**src/rtl/spi_slave_core.sv**
```systemverilog
// SPI slave transfer engine: oversamples SCLK/CS_n/MOSI in the i_clk domain, shifts
// words in and out per CPOL/CPHA, and exchanges whole words over valid/ready.
module spi_slave_core #(
    parameter int DATA_W = 8
) (
    input  logic              i_clk,
    input  logic              i_rst,
    input  logic              i_cpol,
    input  logic              i_cpha,
    input  logic              i_lsb_first,
    input  logic              i_sclk,
    input  logic              i_cs_n,
    input  logic              i_mosi,
    output logic              o_miso,
    output logic              o_miso_oe,
    input  logic [DATA_W-1:0] i_tx_data,
    input  logic              i_tx_valid,
    output logic              o_tx_ready,
    output logic [DATA_W-1:0] o_rx_data,
    output logic              o_rx_valid,
    output logic              o_tx_underrun,
    output logic              o_busy
);
    localparam int CW = $clog2(DATA_W);

    typedef enum logic {S_IDLE = 1'b0, S_ACTIVE = 1'b1} state_t;

    state_t            r_state, w_state_nxt;
    logic [2:0]        r_sclk_sync;
    logic [1:0]        r_cs_sync;
    logic [1:0]        r_mosi_sync;
    logic [1:0]        r_sync_fill;
    logic              r_cs_hi;
    logic              r_cpol, r_cpha, r_lsb;
    logic [CW-1:0]     r_bit_cnt;
    logic [DATA_W-1:0] r_rx_sh, r_rx_data, r_tx_sh, r_hold;
    logic              r_hold_full, r_rx_valid, r_tx_underrun;
    logic              r_show, r_skip;

    logic              w_cs_s, w_mosi_s, w_rise, w_fall, w_lead, w_trail;
    logic              w_sample_e, w_shift_e, w_start, w_stop, w_word_done, w_load;
    logic              w_cpha_ld, w_miso_bit;
    logic [DATA_W-1:0] w_rx_next, w_tx_shifted;

    assign w_cs_s   = r_cs_sync[1];
    assign w_mosi_s = r_mosi_sync[1];
    assign w_rise   = r_sclk_sync[1] & ~r_sclk_sync[2];
    assign w_fall   = ~r_sclk_sync[1] & r_sclk_sync[2];
    assign w_lead   = r_cpol ? w_fall : w_rise;
    assign w_trail  = r_cpol ? w_rise : w_fall;

    assign w_start     = (r_state == S_IDLE) && r_cs_hi && !w_cs_s;
    assign w_stop      = (r_state == S_ACTIVE) && w_cs_s;
    assign w_sample_e  = (r_state == S_ACTIVE) && !w_cs_s && (r_cpha ? w_trail : w_lead);
    assign w_shift_e   = (r_state == S_ACTIVE) && !w_cs_s && (r_cpha ? w_lead : w_trail);
    assign w_word_done = w_sample_e && (r_bit_cnt == CW'(DATA_W - 1));
    assign w_load      = w_start || w_word_done;
    // Config is latched on the start cycle, so the load that cycle must use the live pin.
    assign w_cpha_ld   = w_start ? i_cpha : r_cpha;

    assign w_rx_next    = r_lsb ? {w_mosi_s, r_rx_sh[DATA_W-1:1]} : {r_rx_sh[DATA_W-2:0], w_mosi_s};
    assign w_tx_shifted = r_lsb ? {1'b0, r_tx_sh[DATA_W-1:1]} : {r_tx_sh[DATA_W-2:0], 1'b0};
    assign w_miso_bit   = r_lsb ? r_tx_sh[0] : r_tx_sh[DATA_W-1];

    assign o_rx_data     = r_rx_data;
    assign o_rx_valid    = r_rx_valid;
    assign o_tx_underrun = r_tx_underrun;
    assign o_tx_ready    = !r_hold_full;

    // r_cs_hi only tracks CS once the chain holds real pin samples, so a CS held low
    // through reset does not look like a fresh falling edge.
    always_ff @(posedge i_clk or posedge i_rst) begin
        if (i_rst) begin
            r_sclk_sync <= 3'b000;
            r_cs_sync   <= 2'b11;
            r_mosi_sync <= 2'b00;
            r_sync_fill <= 2'd0;
            r_cs_hi     <= 1'b0;
        end else begin
            r_sclk_sync <= {r_sclk_sync[1:0], i_sclk};
            r_cs_sync   <= {r_cs_sync[0], i_cs_n};
            r_mosi_sync <= {r_mosi_sync[0], i_mosi};
            if (r_sync_fill != 2'd2) r_sync_fill <= r_sync_fill + 2'd1;
            r_cs_hi     <= (r_sync_fill == 2'd2) && w_cs_s;
        end
    end

    always_ff @(posedge i_clk or posedge i_rst) begin
        if (i_rst) r_state <= S_IDLE;
        else       r_state <= w_state_nxt;
    end

    always_comb begin
        w_state_nxt = r_state;
        case (r_state)
            S_IDLE:   if (w_start) w_state_nxt = S_ACTIVE;
            S_ACTIVE: if (w_stop)  w_state_nxt = S_IDLE;
            default:  w_state_nxt = S_IDLE;
        endcase
    end

    always_comb begin
        o_busy    = 1'b0;
        o_miso_oe = 1'b0;
        o_miso    = 1'b0;
        if (r_state == S_ACTIVE) begin
            o_busy    = 1'b1;
            o_miso_oe = 1'b1;
            o_miso    = r_show & w_miso_bit;
        end
    end

    always_ff @(posedge i_clk or posedge i_rst) begin
        if (i_rst) begin
            r_cpol <= 1'b0;
            r_cpha <= 1'b0;
            r_lsb  <= 1'b0;
        end else if (w_start) begin
            r_cpol <= i_cpol;
            r_cpha <= i_cpha;
            r_lsb  <= i_lsb_first;
        end
    end

    // Transmit side. r_skip swallows the shift edge that would otherwise advance a freshly
    // loaded word: the first leading edge for CPHA=1, or the trailing edge that closes
    // the previous word for CPHA=0 back-to-back transfers.
    always_ff @(posedge i_clk or posedge i_rst) begin
        if (i_rst) begin
            r_hold        <= '0;
            r_hold_full   <= 1'b0;
            r_tx_sh       <= '0;
            r_tx_underrun <= 1'b0;
            r_show        <= 1'b0;
            r_skip        <= 1'b0;
        end else begin
            r_tx_underrun <= 1'b0;
            if (i_tx_valid && !r_hold_full) begin
                r_hold      <= i_tx_data;
                r_hold_full <= 1'b1;
            end
            if (w_load) begin
                if (r_hold_full) begin
                    r_tx_sh     <= r_hold;
                    r_hold_full <= 1'b0;
                end else begin
                    r_tx_sh       <= '0;
                    r_tx_underrun <= 1'b1;
                end
                r_show <= !w_cpha_ld;
                r_skip <= w_cpha_ld || w_word_done;
            end else if (w_shift_e) begin
                if (r_skip) begin
                    r_skip <= 1'b0;
                    r_show <= 1'b1;
                end else begin
                    r_tx_sh <= w_tx_shifted;
                end
            end
            if (w_stop) begin
                r_tx_sh <= '0;
                r_show  <= 1'b0;
                r_skip  <= 1'b0;
            end
        end
    end

    always_ff @(posedge i_clk or posedge i_rst) begin
        if (i_rst) begin
            r_bit_cnt  <= '0;
            r_rx_sh    <= '0;
            r_rx_data  <= '0;
            r_rx_valid <= 1'b0;
        end else begin
            r_rx_valid <= 1'b0;
            if (r_state != S_ACTIVE || w_stop) begin
                r_bit_cnt <= '0;
            end else if (w_sample_e) begin
                r_rx_sh <= w_rx_next;
                if (w_word_done) begin
                    r_bit_cnt  <= '0;
                    r_rx_data  <= w_rx_next;
                    r_rx_valid <= 1'b1;
                end else begin
                    r_bit_cnt <= r_bit_cnt + CW'(1);
                end
            end
        end
    end
endmodule

```
**config.mk**
```make
export PLATFORM = ihp-sg13g2
export DESIGN_NAME = spi_slave_core
export DESIGN_NICKNAME = d
export VERILOG_FILES = /design/src/rtl/spi_slave_core.sv
export SDC_FILE = /design/constraint.sdc
export NUM_CORES = 1
export LEC_CHECK = 0
export ABC_AREA = 0
export BUFFER_PORTS_ARGS = -buffer_cell sg13g2_buf_2
export CAP_MARGIN = 20
export CORE_ASPECT_RATIO = 1.25
export CORE_MARGIN = 20
export CORE_UTILIZATION = 50
export DETAILED_ROUTE_END_ITERATION = 10
export GPL_TIMING_DRIVEN = 0
export PLACE_DENSITY = 0.76
export SLEW_MARGIN = 25
export SYNTH_ARGS = -nofsm -noshare
export SYNTH_HDL_FRONTEND = slang
export SYNTH_SLANG_ARGS = --single-unit
```
**constraint.sdc**
```tcl
create_clock -name i_clk -period 1.8 [get_ports i_clk]
set_input_delay 0.54 -clock i_clk [delete_from_list [all_inputs] [get_ports i_clk]]
set_output_delay 0.54 -clock i_clk [all_outputs]
set_load 0.1 [all_outputs]
```
**ihp-sg13g2_excerpts/config.mk**
```make
# From ihp-sg13g2/config.mk (excerpt)
# A value set with ?= is a default, which the design's own settings replace.
export DONT_USE_CELLS += \
sg13g2_lgcp_1 \
sg13g2_sighold \
sg13g2_slgcp_1 \
sg13g2_dfrbp_2
export CORE_MARGIN ?= 17.5
export PLACE_DENSITY ?= 0.65
export MIN_ROUTING_LAYER    ?= Metal2
export MAX_ROUTING_LAYER    ?= Metal5
```
**ihp-sg13g2_excerpts/tech.lef**
```lef
# From ihp-sg13g2/lef/sg13g2_tech.lef (excerpt)
LAYER Metal1
  TYPE ROUTING ;
  DIRECTION HORIZONTAL ;
  PITCH 0.42 ;
  WIDTH 0.16 ;
END Metal1
LAYER Metal2
  TYPE ROUTING ;
  DIRECTION VERTICAL ;
  PITCH 0.48 ;
  WIDTH 0.20 ;
END Metal2
LAYER Metal3
  TYPE ROUTING ;
  DIRECTION HORIZONTAL ;
  PITCH 0.42 ;
  WIDTH 0.20 ;
END Metal3
LAYER Metal4
  TYPE ROUTING ;
  DIRECTION VERTICAL ;
  PITCH 0.48 ;
  WIDTH 0.20 ;
END Metal4
LAYER Metal5
  TYPE ROUTING ;
  DIRECTION HORIZONTAL ;
  PITCH 0.42 ;
  WIDTH 0.20 ;
END Metal5
# From ihp-sg13g2/lef/sg13g2_stdcell.lef (excerpt)
SITE CoreSite
  CLASS CORE ;
  SIZE 0.48 BY 3.78 ;
END CoreSite
```
**ihp-sg13g2_excerpts/setRC.tcl**
```tcl
# From ihp-sg13g2/setRC.tcl (excerpt)
# Resistance in kohm and capacitance in pF, per um of wire. Final timing uses extracted values instead.
set_layer_rc -layer Metal2 -resistance 2.53519E-03 -capacitance 1.69121E-04
set_layer_rc -layer Metal3 -resistance 1.54329E-03 -capacitance 1.82832E-04
set_layer_rc -layer Metal4 -resistance 6.31424E-04 -capacitance 1.66454E-04
set_layer_rc -layer Metal5 -resistance 6.84051E-04 -capacitance 8.57431E-05
set_wire_rc -signal -resistance 2.07259E-03 -capacitance 1.73072E-04
set_wire_rc -clock -resistance 2.48603E-03 -capacitance 1.44812E-04
```
**ihp-sg13g2_excerpts/cells.lib**
```liberty
/* Parts of the Liberty data used for synthesis and timing (excerpt, values as in the source).
   Cells: for some kinds of gate, the type with the most instances after synthesis of the first run.
   It also covers part of the worst setup path after synthesis of the first run. Delay tables are
   given for some arcs of that path, cut to the rows and columns near its slews and loads.
   Everything else is left out. */
/* ihp-sg13g2/lib/sg13g2_stdcell_typ_1p20V_25C.lib */
library (sg13g2_stdcell_typ_1p20V_25C) {
  delay_model : table_lookup;
  capacitive_load_unit (1,pf);
  leakage_power_unit : "1pW";
  time_unit : "1ns";
  voltage_unit : "1V";
  input_threshold_pct_fall : 50;
  input_threshold_pct_rise : 50;
  nom_temperature : 25;
  nom_voltage : 1.2;
  output_threshold_pct_fall : 50;
  output_threshold_pct_rise : 50;
  slew_lower_threshold_pct_fall : 20;
  slew_lower_threshold_pct_rise : 20;
  slew_upper_threshold_pct_fall : 80;
  slew_upper_threshold_pct_rise : 80;
  operating_conditions (sg13g2_stdcell_typ_1p20V_25C) {
    process : 1;
    temperature : 25;
    voltage : 1.2;
  }
  lu_table_template (TIMING_DELAY_7x7ds1) {
    variable_1 : input_net_transition;
    variable_2 : total_output_net_capacitance;
  }
  cell (sg13g2_and3_1) {
    area : 12.7008;
    pin (X) {
      direction : "output";
      function : "(A*B*C)";
      timing () {
        related_pin : "B";
        timing_sense : positive_unate;
        timing_type : combinational;
        cell_rise (TIMING_DELAY_7x7ds1) {
          index_1 ("0.3294, 0.6408, 1.263");
          index_2 ("0.0648, 0.108");
          values ( \
            "0.383739, 0.503387", \
            "0.438386, 0.558913", \
            "0.520572, 0.640538" \
          );
        }
      }
    }
    pin (A) {
      direction : "input";
      capacitance : 0.00253572;
    }
    pin (B) {
      direction : "input";
      capacitance : 0.00251441;
    }
    pin (C) {
      direction : "input";
      capacitance : 0.00252248;
    }
  }
  cell (sg13g2_dfrbpq_1) {
    area : 48.9888;
    cell_leakage_power : 510.516;
    pin (Q) {
      direction : "output";
      function : "IQ";
      timing () {
        related_pin : "CLK";
        timing_sense : non_unate;
        timing_type : rising_edge;
        cell_rise (TIMING_DELAY_7x7ds1) {
          index_1 ("0.0186, 0.0966");
          index_2 ("0.108, 0.18, 0.3");
          values ( \
            "0.456284, 0.655461, 0.98727", \
            "0.494267, 0.693571, 1.02603" \
          );
        }
      }
    }
    pin (CLK) {
      direction : "input";
      capacitance : 0.00276968;
    }
    pin (D) {
      direction : "input";
      capacitance : 0.00141962;
    }
    pin (RESET_B) {
      direction : "input";
      capacitance : 0.00508666;
    }
    ff (IQ,IQN) {
      clear : "RESET_B'";
      clocked_on : "CLK";
      next_state : "D";
    }
  }
  cell (sg13g2_mux2_1) {
    area : 18.144;
    cell_leakage_power : 246.339;
    pin (X) {
      direction : "output";
      function : "(!S*A0)+(S*A1)";
    }
    pin (A0) {
      direction : "input";
      capacitance : 0.00278055;
    }
    pin (A1) {
      direction : "input";
      capacitance : 0.00288461;
    }
    pin (S) {
      direction : "input";
      capacitance : 0.00505031;
    }
  }
  cell (sg13g2_o21ai_1) {
    area : 9.072;
    cell_leakage_power : 126.64;
    pin (Y) {
      direction : "output";
      function : "!((A1+A2)*B1)";
    }
    pin (A1) {
      direction : "input";
      capacitance : 0.00337155;
    }
    pin (A2) {
      direction : "input";
      capacitance : 0.0033406;
    }
    pin (B1) {
      direction : "input";
      capacitance : 0.00320963;
    }
  }
}
```
After elaboration in Yosys (flattened, before gate mapping)
Cells that the tools add are included.

cells by class
  add/subtract/negate cells = 2
  eq/ne operators = 4
  multiplexer cells = 36
  bitwise gates (word level) = 7
  reductions and logical operators = 22

operators by type and width
  cell                                                                      number
  8-bit two-way mux                                                         7
  1-bit two-way mux                                                         25
  1-bit logical AND                                                         9
  3-bit two-way mux                                                         3
  2-bit AND reduction                                                       3
  3-bit nonzero test                                                        2
  1-bit inverter                                                            4
  3-bit by 1-bit adder with 3-bit output (second input constant)            1
  1-bit AND                                                                 3
  3-bit == test (second input constant)                                     1
  1-bit logical NOT                                                         3
  1-bit logical OR                                                          3
  3-bit by 1-bit inequality test with 1-bit output (second input constant)  1
  3-bit AND reduction                                                       1
  2-bit by 1-bit adder with 2-bit output (second input constant)            1
  2-bit == test (second input constant)                                     1
  2-bit inequality test (second input constant)                             1
  1-bit case mux with 2 select lines                                        1
  2-bit nonzero test                                                        1

storage, ports and cells
  bits in registers = 54

Longest topological paths before layout
Gate-level depths: netlist of the first run.

  depth after elaboration = 9
  gate-level depth with buffers = 6
  mapped depth without buffers = 5

Worst setup path before layout of the first run
No wires, ideal clock.

  path type = register to output
  from = register r_state
  to = output o_miso
  arrival = 999 ps
  required time = 1260 ps
  path slack = 261 ps
  cell stages (with the launch flop) = 2
  cells stage by stage = dfrbpq_1 and3_1

between the ends
  longest elaborated chain between the ends = 1

RTL lines
  element                   RTL line  text
  start: declaration        28        state_t r_state, w_state_nxt;
  start signal: assignment  90        else r_state <= w_state_nxt;
  1-bit two-way mux         106       if (r_state == S_ACTIVE) begin
  end: declaration          14        output logic o_miso,

No other way between the ends.

Worst setup path after layout of the first run
  from = register r_lsb
  to = output o_miso

between the ends
  longest elaborated chain between the ends = 3

RTL lines
  element                   RTL line  text
  start: declaration        34        logic r_cpol, r_cpha, r_lsb;
  start signal: assignment  121       r_lsb <= i_lsb_first;
  1-bit two-way mux         63        assign w_miso_bit = r_lsb ? r_tx_sh[0] : r_tx_sh[DATA_W-1];
  1-bit AND                 109       o_miso = r_show & w_miso_bit;
  1-bit two-way mux         106

No other way between the ends.

Cells and area after synthesis of the first run, for the excerpt's cell types
cells by type
  cell type                      number  area of all instances (µm²)
  dfrbpq_1                       54      2645.4
  mux2_1                         35      635.0
  o21ai_1                        17      154.2
  and3_1                         2       25.4
  types not in the excerpt (20)  87      792.7
  all cells                      195     4252.7

Cell delays on the worst setup path before layout of the first run
No wires, ideal clock.

launch
  path type = register to output
  launch clock arrival = 0.0000 ns

arc by arc
  cell type  timing arc  edge in and out  slew at the input (ns)  fanout  load (pF)  cell delay (ns)
  dfrbpq_1   CLK -> Q    rise -> rise     0.0000                  9       0.1225     0.4872
  and3_1     B -> X      rise -> rise     0.5005                  1       0.1000     0.5116

at the end point
  arrival = 0.9989 ns
  required time = 1.2600 ns
  path slack = 0.2611 ns

==> impl_metrics.ini, run 1 <==
[clock_tree]
cts.sinks = 54
cts.path.max_buffers = 2
htreeDepth = 3
hold_buffers = 0
cts_tree = built
clk_latency_ps = 230
root_buffer = buf_4
post-cts-setup-buffers = 0
clk_pin_slew_ps = 50
cts_made_buffers = 9

[cells_and_area]
nets = 267
antenna_cells = 0
drive_gt1_share_pct = 18.80
fin_util_pct = 59.22
area.growth.synth_to_final_pct = 12.33

[placed_design]
place.gp.congestion = 0.4917
dp_hpwl_mm = 4.806
place_ws_ps = 125.8
portBuffers = 30

[power]
power.density_nw_per_um2 = 588.9
ir_drop_mv = 5.956
power.leakage_uw = 0.2342

[synthesis]
synth_cells = 195
yosysWarnings = 1
avgSynthCellArea_um2 = 21.81
ys_ff_latch = 54
syn_nets = 212
ys_types = 24
synth_area_um2 = 4253
yosysSeqAreaShare_pct = 62.20

[sta]
max_freq_ghz = 0.5887
fin_ws_ps = 101.5
finClkSkew_ps = 3.458
setup_viol = 0
fin_crit_ps = 1699
fin_crit_sh_pct = 94.36
drv_fanout = 0
finalHoldViolations = 0
rsz0062_at_grt = false
max_slew_margin_pct = 85.02
slew_viol_final = 0
tightestPinTransition_ps = 375.7

[detailed_routing]
drc = 0
antenna_left = 0
via_count = 1501
wirelength_mm = 6.209
dr.pass1.iters = 4
vias_per_cell = 6.004
dr.first_iter.drc_count = 60
avgRoutedWirePerCell_um = 24.84

[floorplan]
coreArea_um2 = 8067
io_pins = 31
die_area_um2 = 17530
die_w_um = 122.5
die_height_um = 143.1
taps = 0
fp-row-count = 26
initial_core_util_pct = 52.72

[worst_setup_path]
cp_slowest_stage_delay_ps = 230
crit_path_end_kind = primary output
cpLargestDelayFamily = buffers and inverters
critPathSlowestCell = dfrbpq_2
crit_buf_inv = 3
critPathMaxFanout = 8
required_ps = 1260
cp.arrival_ps = 1160
crit_type = flip-flop to primary output
cp-start-kind = flip-flop
path_cells = buf_1 -> buf_2 -> nand2_1 -> o21ai_1 -> and3_1 -> buf_4

[global_routing]
grt_use_total_pct = 5.303
antenna_found_initial = 0
grt_pass1_vias = 1583
grt_max_degree = 9
grt_pass1_wl_mm = 9.993
overflow = 0

[worst_hold_path]
hp-class = flip-flop to flip-flop

[status]
status = finished clean

[job]
drv_cap = 0
cells in the final DEF (no fill, tap or decap):
master and count:
a22oi_1 6, nand2_1 16, a21o_1 2, dfrbpq_2 1, mux2_1 35, and4_1 1
or2_1 1, and2_1 4, a21oi_2 1, nor2b_1 3, nand2b_1 4, nand4_1 3
nor3_1 1, xnor2_1 1, nor2_1 7, buf_1 20, dfrbpq_1 53, inv_1 16
o21ai_1 17, and3_1 2, nor2_2 1, mux2_2 4, nand3_1 6, buf_2 30
buf_4 10, nand3b_1 2, xor2_1 3
synthesized netlist by cell type (all sizes together):
library cell,number,share of area (%)
nor3,1,0.21
nand4,3,0.77
nand2,16,2.7
o21ai,17,3.6
mux2,39,17
nor2b,3,0.64
inv,14,1.8
nor2,8,1.5
and2,4,0.85
nand2b,4,0.85
nand3,6,1.3
a22oi,6,1.5
xnor2,1,0.34
dfrbpq,54,62
or2,1,0.21
a21oi,1,0.34
buf,7,1.2
xor2,3,1.0
a21o,2,0.60
and3,2,0.60
and4,1,0.34
nand3b,2,0.60
final cells by class:
class	instances	area, um^2
Sequential cell	54	2647
Inverter	14	76.20
Multi-Input combinational cell	120	1481
Fill cell	406	3290
Clock inverter	2	10.89
Buffer	6	43.55
Clock buffer	9	130.6
Timing Repair Buffer	45	388.3
sequential cells by signal, indices dropped and copies added, names as in the netlist:
name           count
r_rx_sh            8
r_cpha             1
r_tx_sh            8
o_rx_valid         1
r_show             1
r_lsb              1
r_cs_hi            1
r_hold             8
o_rx_data          8
r_hold_full        1
r_bit_cnt          3
r_mosi_sync        2
r_state            1
r_sync_fill        2
r_skip             1
r_sclk_sync        3
o_tx_underrun      1
r_cs_sync          2
r_cpol             1
what timing repair did:
item,CTS,global route
cloned,0,0
setup endpoints to repair,1,1
resized for setup,2,1
metal layers:
metal,GRT usage [%],share of wire (%),wire length [um],vias up
Metal1,-,-,-,825
Metal2,14.53,57,3533,661
Metal3,7.740,42,2633,15
Metal4,0,0.66,41,0
Metal5,0,0,0,-
cell families (layout without fill, tap and decap cells):
family | Yosys count | after routing | synth area share, %
AND/OR/NAND/NOR | 51 | 51 | 10.54
buffers and inverters | 21 | 76 | 2.987
flip-flops | 54 | 54 | 62.20
multiplexers | 39 | 39 | 16.81
XOR/XNOR | 4 | 4 | 1.365
AO/OA/AOI/OAI | 26 | 26 | 6.096
stage by stage:
stage	instances	setup TNS, ps	total power [uW]	instance area (um^2)	hold WS, ps
2_1_floorplan	195	0	2309	4253	183.6
3_3_place_gp	225	-12760	2395	4525	183.9
3_5_place_dp	240	0	2414	4634	186.1
4_1_cts	250	0	2834	4776	199.3
5_1_grt	250	0	2916	4777	204.9
6_report	250	0	2813	4777	197.9
power breakdown:
group | total, uW | internal, uW | switching, uW
Sequential | 1990 | 1900 | 84.5
Combinational | 401 | 202 | 199
Clock | 423 | 187 | 235
Total | 2810 | 2290 | 519
path summary, 6_finish.rpt:
kind	startpoint	end	slack, ps	depth (start not counted)
setup / recovery	r_lsb	o_miso	100	6
hold / removal	r_cs_sync[0]	r_cs_sync[1]	200	0
setup reg to reg	r_state	o_rx_data[2]	400	7
hold reg to reg	r_cs_sync[0]	r_cs_sync[1]	200	0
max in group asynchronous	i_rst	o_rx_data[0]	860	4
min in group asynchronous	i_rst	r_bit_cnt[2]	810	4
(Power assumes the default switching activity.)
==> inputs of run 2 (changes only) <==
- ABC_AREA: 0 -> unset
- CELL_PAD_IN_SITES_DETAIL_PLACEMENT: unset -> 0
- CELL_PAD_IN_SITES_GLOBAL_PLACEMENT: unset -> 1
- CORE_ASPECT_RATIO: 1.25 -> 0.9
- CORE_UTILIZATION: 50 -> 43
- PLACE_DENSITY: 0.76 -> unset
- PLACE_DENSITY_LB_ADDON: unset -> 0.1
==> impl_metrics.ini, run 2 (synthesis gave the netlist of run 1 again) <==
[sta]
tightestPinTransition_ps = 446.9
fin_ws_ps = 118.2
rsz0062_at_grt = false
slew_viol_final = 0
drv_fanout = 0
max_slew_margin_pct = 82.18
finalHoldViolations = 0
setup_viol = 0
max_freq_ghz = 0.5946
fin_crit_sh_pct = 93.43
holdWs_ps = 196.4
fin_crit_ps = 1682
finClkSkew_ps = 6.575

[global_routing]
grt_max_degree = 9
antenna_found_initial = 0
grt_pass1_wl_mm = 11.25
grt_pass1_vias = 1678
overflow = 0
grt_use_total_pct = 5.278

[clock_tree]
cts.sinks = 54
post-cts-setup-buffers = 0
root_buffer = buf_4
cts.path.max_buffers = 2
cts_tree = built
clk_latency_ps = 230
clk_pin_slew_ps = 50
hold_buffers = 0
htreeDepth = 3
cts_made_buffers = 9
cts_resized = 2

[worst_hold_path]
hold_path_end = r_mosi_sync[1]
hold_start = r_mosi_sync[0]
hp-class = flip-flop to flip-flop
hold_depth = 0

[cells_and_area]
mostFrequentLayoutCells = dfrbpq_1, mux2_1, buf_2
fin_util_pct = 50.34
regArea_um2 = 2647
multi_input_area_um2 = 1481
fillers = 544
area.growth.synth_to_final_pct = 12.37
drive_gt1_share_pct = 18.88
antenna_cells = 0
nets = 266
final_area_um2 = 4779
final_common_cell = dfrbpq_1

[floorplan]
die_area_um2 = 19460
io_pins = 31
coreArea_um2 = 9493
initial_core_util_pct = 44.80
taps = 0
die_w_um = 144.8
die_height_um = 134.4
fp-row-count = 24

[detailed_routing]
avgRoutedWirePerCell_um = 28.10
dr.first_iter.drc_count = 53
wirelength_mm = 6.996
antenna_left = 0
drc = 0
via_count = 1538
vias_per_cell = 6.177
dr.pass1.iters = 4

[power]
total_power_uw = 2847
ir_drop_mv = 6.835
power.density_nw_per_um2 = 595.8
power.leakage_uw = 0.3180

[worst_setup_path]
crit_type = flip-flop to primary output
rrSetupSlack_ps = 390
r2r-start = r_state
cpLargestDelayFamily = buffers and inverters
path_cells = buf_1 -> buf_2 -> nand2_1 -> o21ai_1 -> and3_1 -> buf_8
cp_slowest_stage_delay_ps = 240
cp.arrival_ps = 1140
crit_path_end_kind = primary output
reg2regPathDepth = 6
critPathMaxFanout = 8
cp-start-kind = flip-flop
required_ps = 1260
crit_buf_inv = 3
r2r_end = r_tx_sh[7]
critPathSlowestCell = dfrbpq_2

[placed_design]
place_ws_ps = 125.7
place_area_um2 = 4627
place.gp.congestion = 0.5146
portBuffers = 30
dp_hpwl_mm = 5.336

[job]
drv_cap = 0

[status]
status = finished clean
[run 2: per-stage QoR]
stage / instances / TNS [ps]
2_1_floorplan: 195 / 0
3_3_place_gp: 225 / -13960
3_5_place_dp: 239 / 0
4_1_cts: 249 / 0
5_1_grt: 249 / 0
6_report: 249 / 0
[run 2: metal layers]
| metal | part of all wire, % | vias to the layer above | global-route usage, % | wire [um] |
|---|---|---|---|---|
| Metal2 | 55 | 709 | 13.25 | 3875 |
| Metal4 | 0.40 | 0 | 0 | 28 |
| Metal3 | 44 | 8 | 8.500 | 3092 |
| Metal5 | 0 | - | 0 | 0 |
| Metal1 | - | 821 | - | - |
[run 2: layout make-up]
| cell class | instances | area share (%) |
|---|---|---|
| inverter | 14 | 1.595 |
| buffer | 6 | 0.9112 |
| sequential | 54 | 55.39 |
| clock inverter | 2 | 0.2278 |
| timing repair buffer | 44 | 8.162 |
| multi-input combinational | 120 | 30.98 |
| clock buffer | 9 | 2.733 |
[run 2: worst register-to-register path, stage by stage (launching register included)]
cell and delay [ps]:
dfrbpq_1 190, buf_1 150, and2_1 180, nand4_1 130, o21ai_1 390, a22oi_1 180, o21ai_1 60
[run 2: worst max path at each step]
| stage | from | slack, ps | depth (start not counted) | end |
|---|---|---|---|---|
| 2_1_floorplan | i_rst | 110 | 1 | o_rx_data[0] |
| 3_3_place_gp | i_rst | -270 | 2 | r_hold[4] |
| 3_5_place_dp | r_lsb | 130 | 7 | o_miso |
| 4_1_cts | r_lsb | 10 | 6 | o_miso |
| 5_1_grt | r_lsb | 8 | 6 | o_miso |
| 6_report | r_lsb | 120 | 6 | o_miso |
[run 2: where the power goes]
| group | internal [uW] | total (uW) | switching, uW |
|---|---|---|---|
| combinational | 203 | 412 | 209 |
| clock | 188 | 443 | 255 |
| sequential | 1900 | 1990 | 89.1 |
| total | 2290 | 2850 | 553 |
==> inputs of run 3 (changes only) <==
- CTS_BUF_LIST: unset -> sg13g2_buf_16
==> impl_metrics.ini, run 3 (synthesis gave the netlist of run 1 again) <==
[clock_tree]
hold_buffers = 0
clk_latency_ps = 160
cts.path.max_buffers = 2
cts_made_buffers = 9
cts_tree = built
htreeDepth = 3
cts.sinks = 54
root_buffer = buf_16
clk_pin_slew_ps = 20

[placed_design]
portBuffers = 30
dp_hpwl_mm = 5.336
place.gp.congestion = 0.5146
place_area_um2 = 4627

[worst_setup_path]
crit_buf_inv = 3
required_ps = 1260
crit_path_end_kind = primary output
cpLargestDelayFamily = buffers and inverters
cp_slowest_stage_delay_ps = 260
crit_type = flip-flop to primary output
path_cells = buf_1 -> buf_2 -> nand2_1 -> o21ai_1 -> and3_1 -> buf_4
critPathSlowestCell = dfrbpq_1
cp-start-kind = flip-flop
cp.arrival_ps = 1140
critPathMaxFanout = 8

[detailed_routing]
wl_metal2_mm = 3.812
vias_per_cell = 6.076
avgRoutedWirePerCell_um = 27.94
wirelength_mm = 6.957
metal4WireLength_um = 36
via_count = 1513
wl_metal3_mm = 3.107
drc = 0
dr.first_iter.drc_count = 53
antenna_left = 0
dr.pass1.iters = 4

[sta]
finClkSkew_ps = 3.173
max_slew_margin_pct = 82.40
drv_fanout = 0
finalHoldViolations = 0
fin_crit_sh_pct = 93.16
max_freq_ghz = 0.5963
fin_crit_ps = 1677
rsz0062_at_grt = false
slew_viol_final = 0
tightestPinTransition_ps = 441.2
setup_viol = 0

[cells_and_area]
fillers = 518
final_common_cell = dfrbpq_1
drive_gt1_share_pct = 18.47
antenna_cells = 0
final_area_um2 = 5046
mostFrequentLayoutCells = dfrbpq_1, mux2_1, buf_2
fin_util_pct = 53.15
nets = 266
area.growth.synth_to_final_pct = 18.64

[floorplan]
taps = 0
die_area_um2 = 19460
die_height_um = 134.4
coreArea_um2 = 9493
fp-row-count = 24
initial_core_util_pct = 44.80
die_w_um = 144.8
io_pins = 31

[status]
status = finished clean

[global_routing]
grt_pass1_wl_mm = 11.25
antenna_found_initial = 0
overflow = 0
grt_pass1_vias = 1682
grt_max_degree = 9
grt_use_total_pct = 5.288

[power]
total_power_uw = 3479
power.leakage_uw = 0.3115
ir_drop_mv = 9.070
power.density_nw_per_um2 = 689.5

[job]
drv_cap = 0

[worst_hold_path]
hp-class = flip-flop to flip-flop
## run 3: cell types whose count changed in the layout (fill, tap and decap cells not counted)
cell / delta
buf_16: +9
buf_4: -8
buf_8: -1
dfrbpq_1: +1
dfrbpq_2: -1
## run 3: what timing repair did
item | 4_1_cts | 5_1_grt
endpoints found under the hold margin | 0 | 0
setup buffers | 0 | 0
pin swaps | 0 | 0
gates resized for setup | 2 | 0
setup endpoints to repair | 1 | 1
## run 3: worst reg2reg max path, stage by stage (launching register included)
cell and delay (ps):
dfrbpq_1 180, buf_1 150, and2_1 180, and4_1 210, nand2_1 60, buf_1 110
buf_1 210, mux2_1 190
## run 3: path summary, 6_finish.rpt
check	slack (ps)	to	depth (start not counted)	startpoint
worst max-delay path	120	o_miso	6	r_lsb
worst min-delay path	190	r_mosi_sync[1]	0	r_mosi_sync[0]
worst max register to register	400	o_rx_data[7]	7	r_state
worst min register to register	190	r_mosi_sync[1]	0	r_mosi_sync[0]
max in group asynchronous	510	o_rx_data[5]	5	i_rst
min in group asynchronous	750	r_rx_sh[4]	3	i_rst
## run 3: cell type report
type / count / area (um^2) / area share [%]
inverters: 14 / 76.20 / 1.510
repair buffers: 44 / 381.0 / 7.551
clock buffers: 9 / 408.2 / 8.091
multi-input cells: 120 / 1481 / 29.34
flip-flops and latches: 54 / 2645 / 52.43
clock inverters: 2 / 10.89 / 0.2157
plain buffers: 6 / 43.55 / 0.8630
## run 3: per-layer routing
metal,GRT usage (%),share of wire [%],up-vias
Metal1,-,-,825
Metal2,13.33,55,680
Metal3,8.482,45,8
Metal4,0,0.52,0
Metal5,0,0,-
## run 3: per-stage QoR
step / hold WS (ps) / worst slack [ps] / TNS [ps] / cells
after floorplan: 183.6 / 106.4 / 0 / 195
after global placement: 184.8 / -270.1 / -13960 / 225
after detailed placement: 185.4 / 125.7 / 0 / 239
after CTS: 194.4 / 50.11 / 0 / 250
after global routing: 198.8 / 12.60 / 0 / 249
final: 192.9 / 123.1 / 0 / 249
## run 3: power breakdown
| part | switching, uW | internal [uW] |
|---|---|---|
| sequential | 87.8 | 1910 |
| clock | 338 | 730 |
| combinational | 208 | 202 |
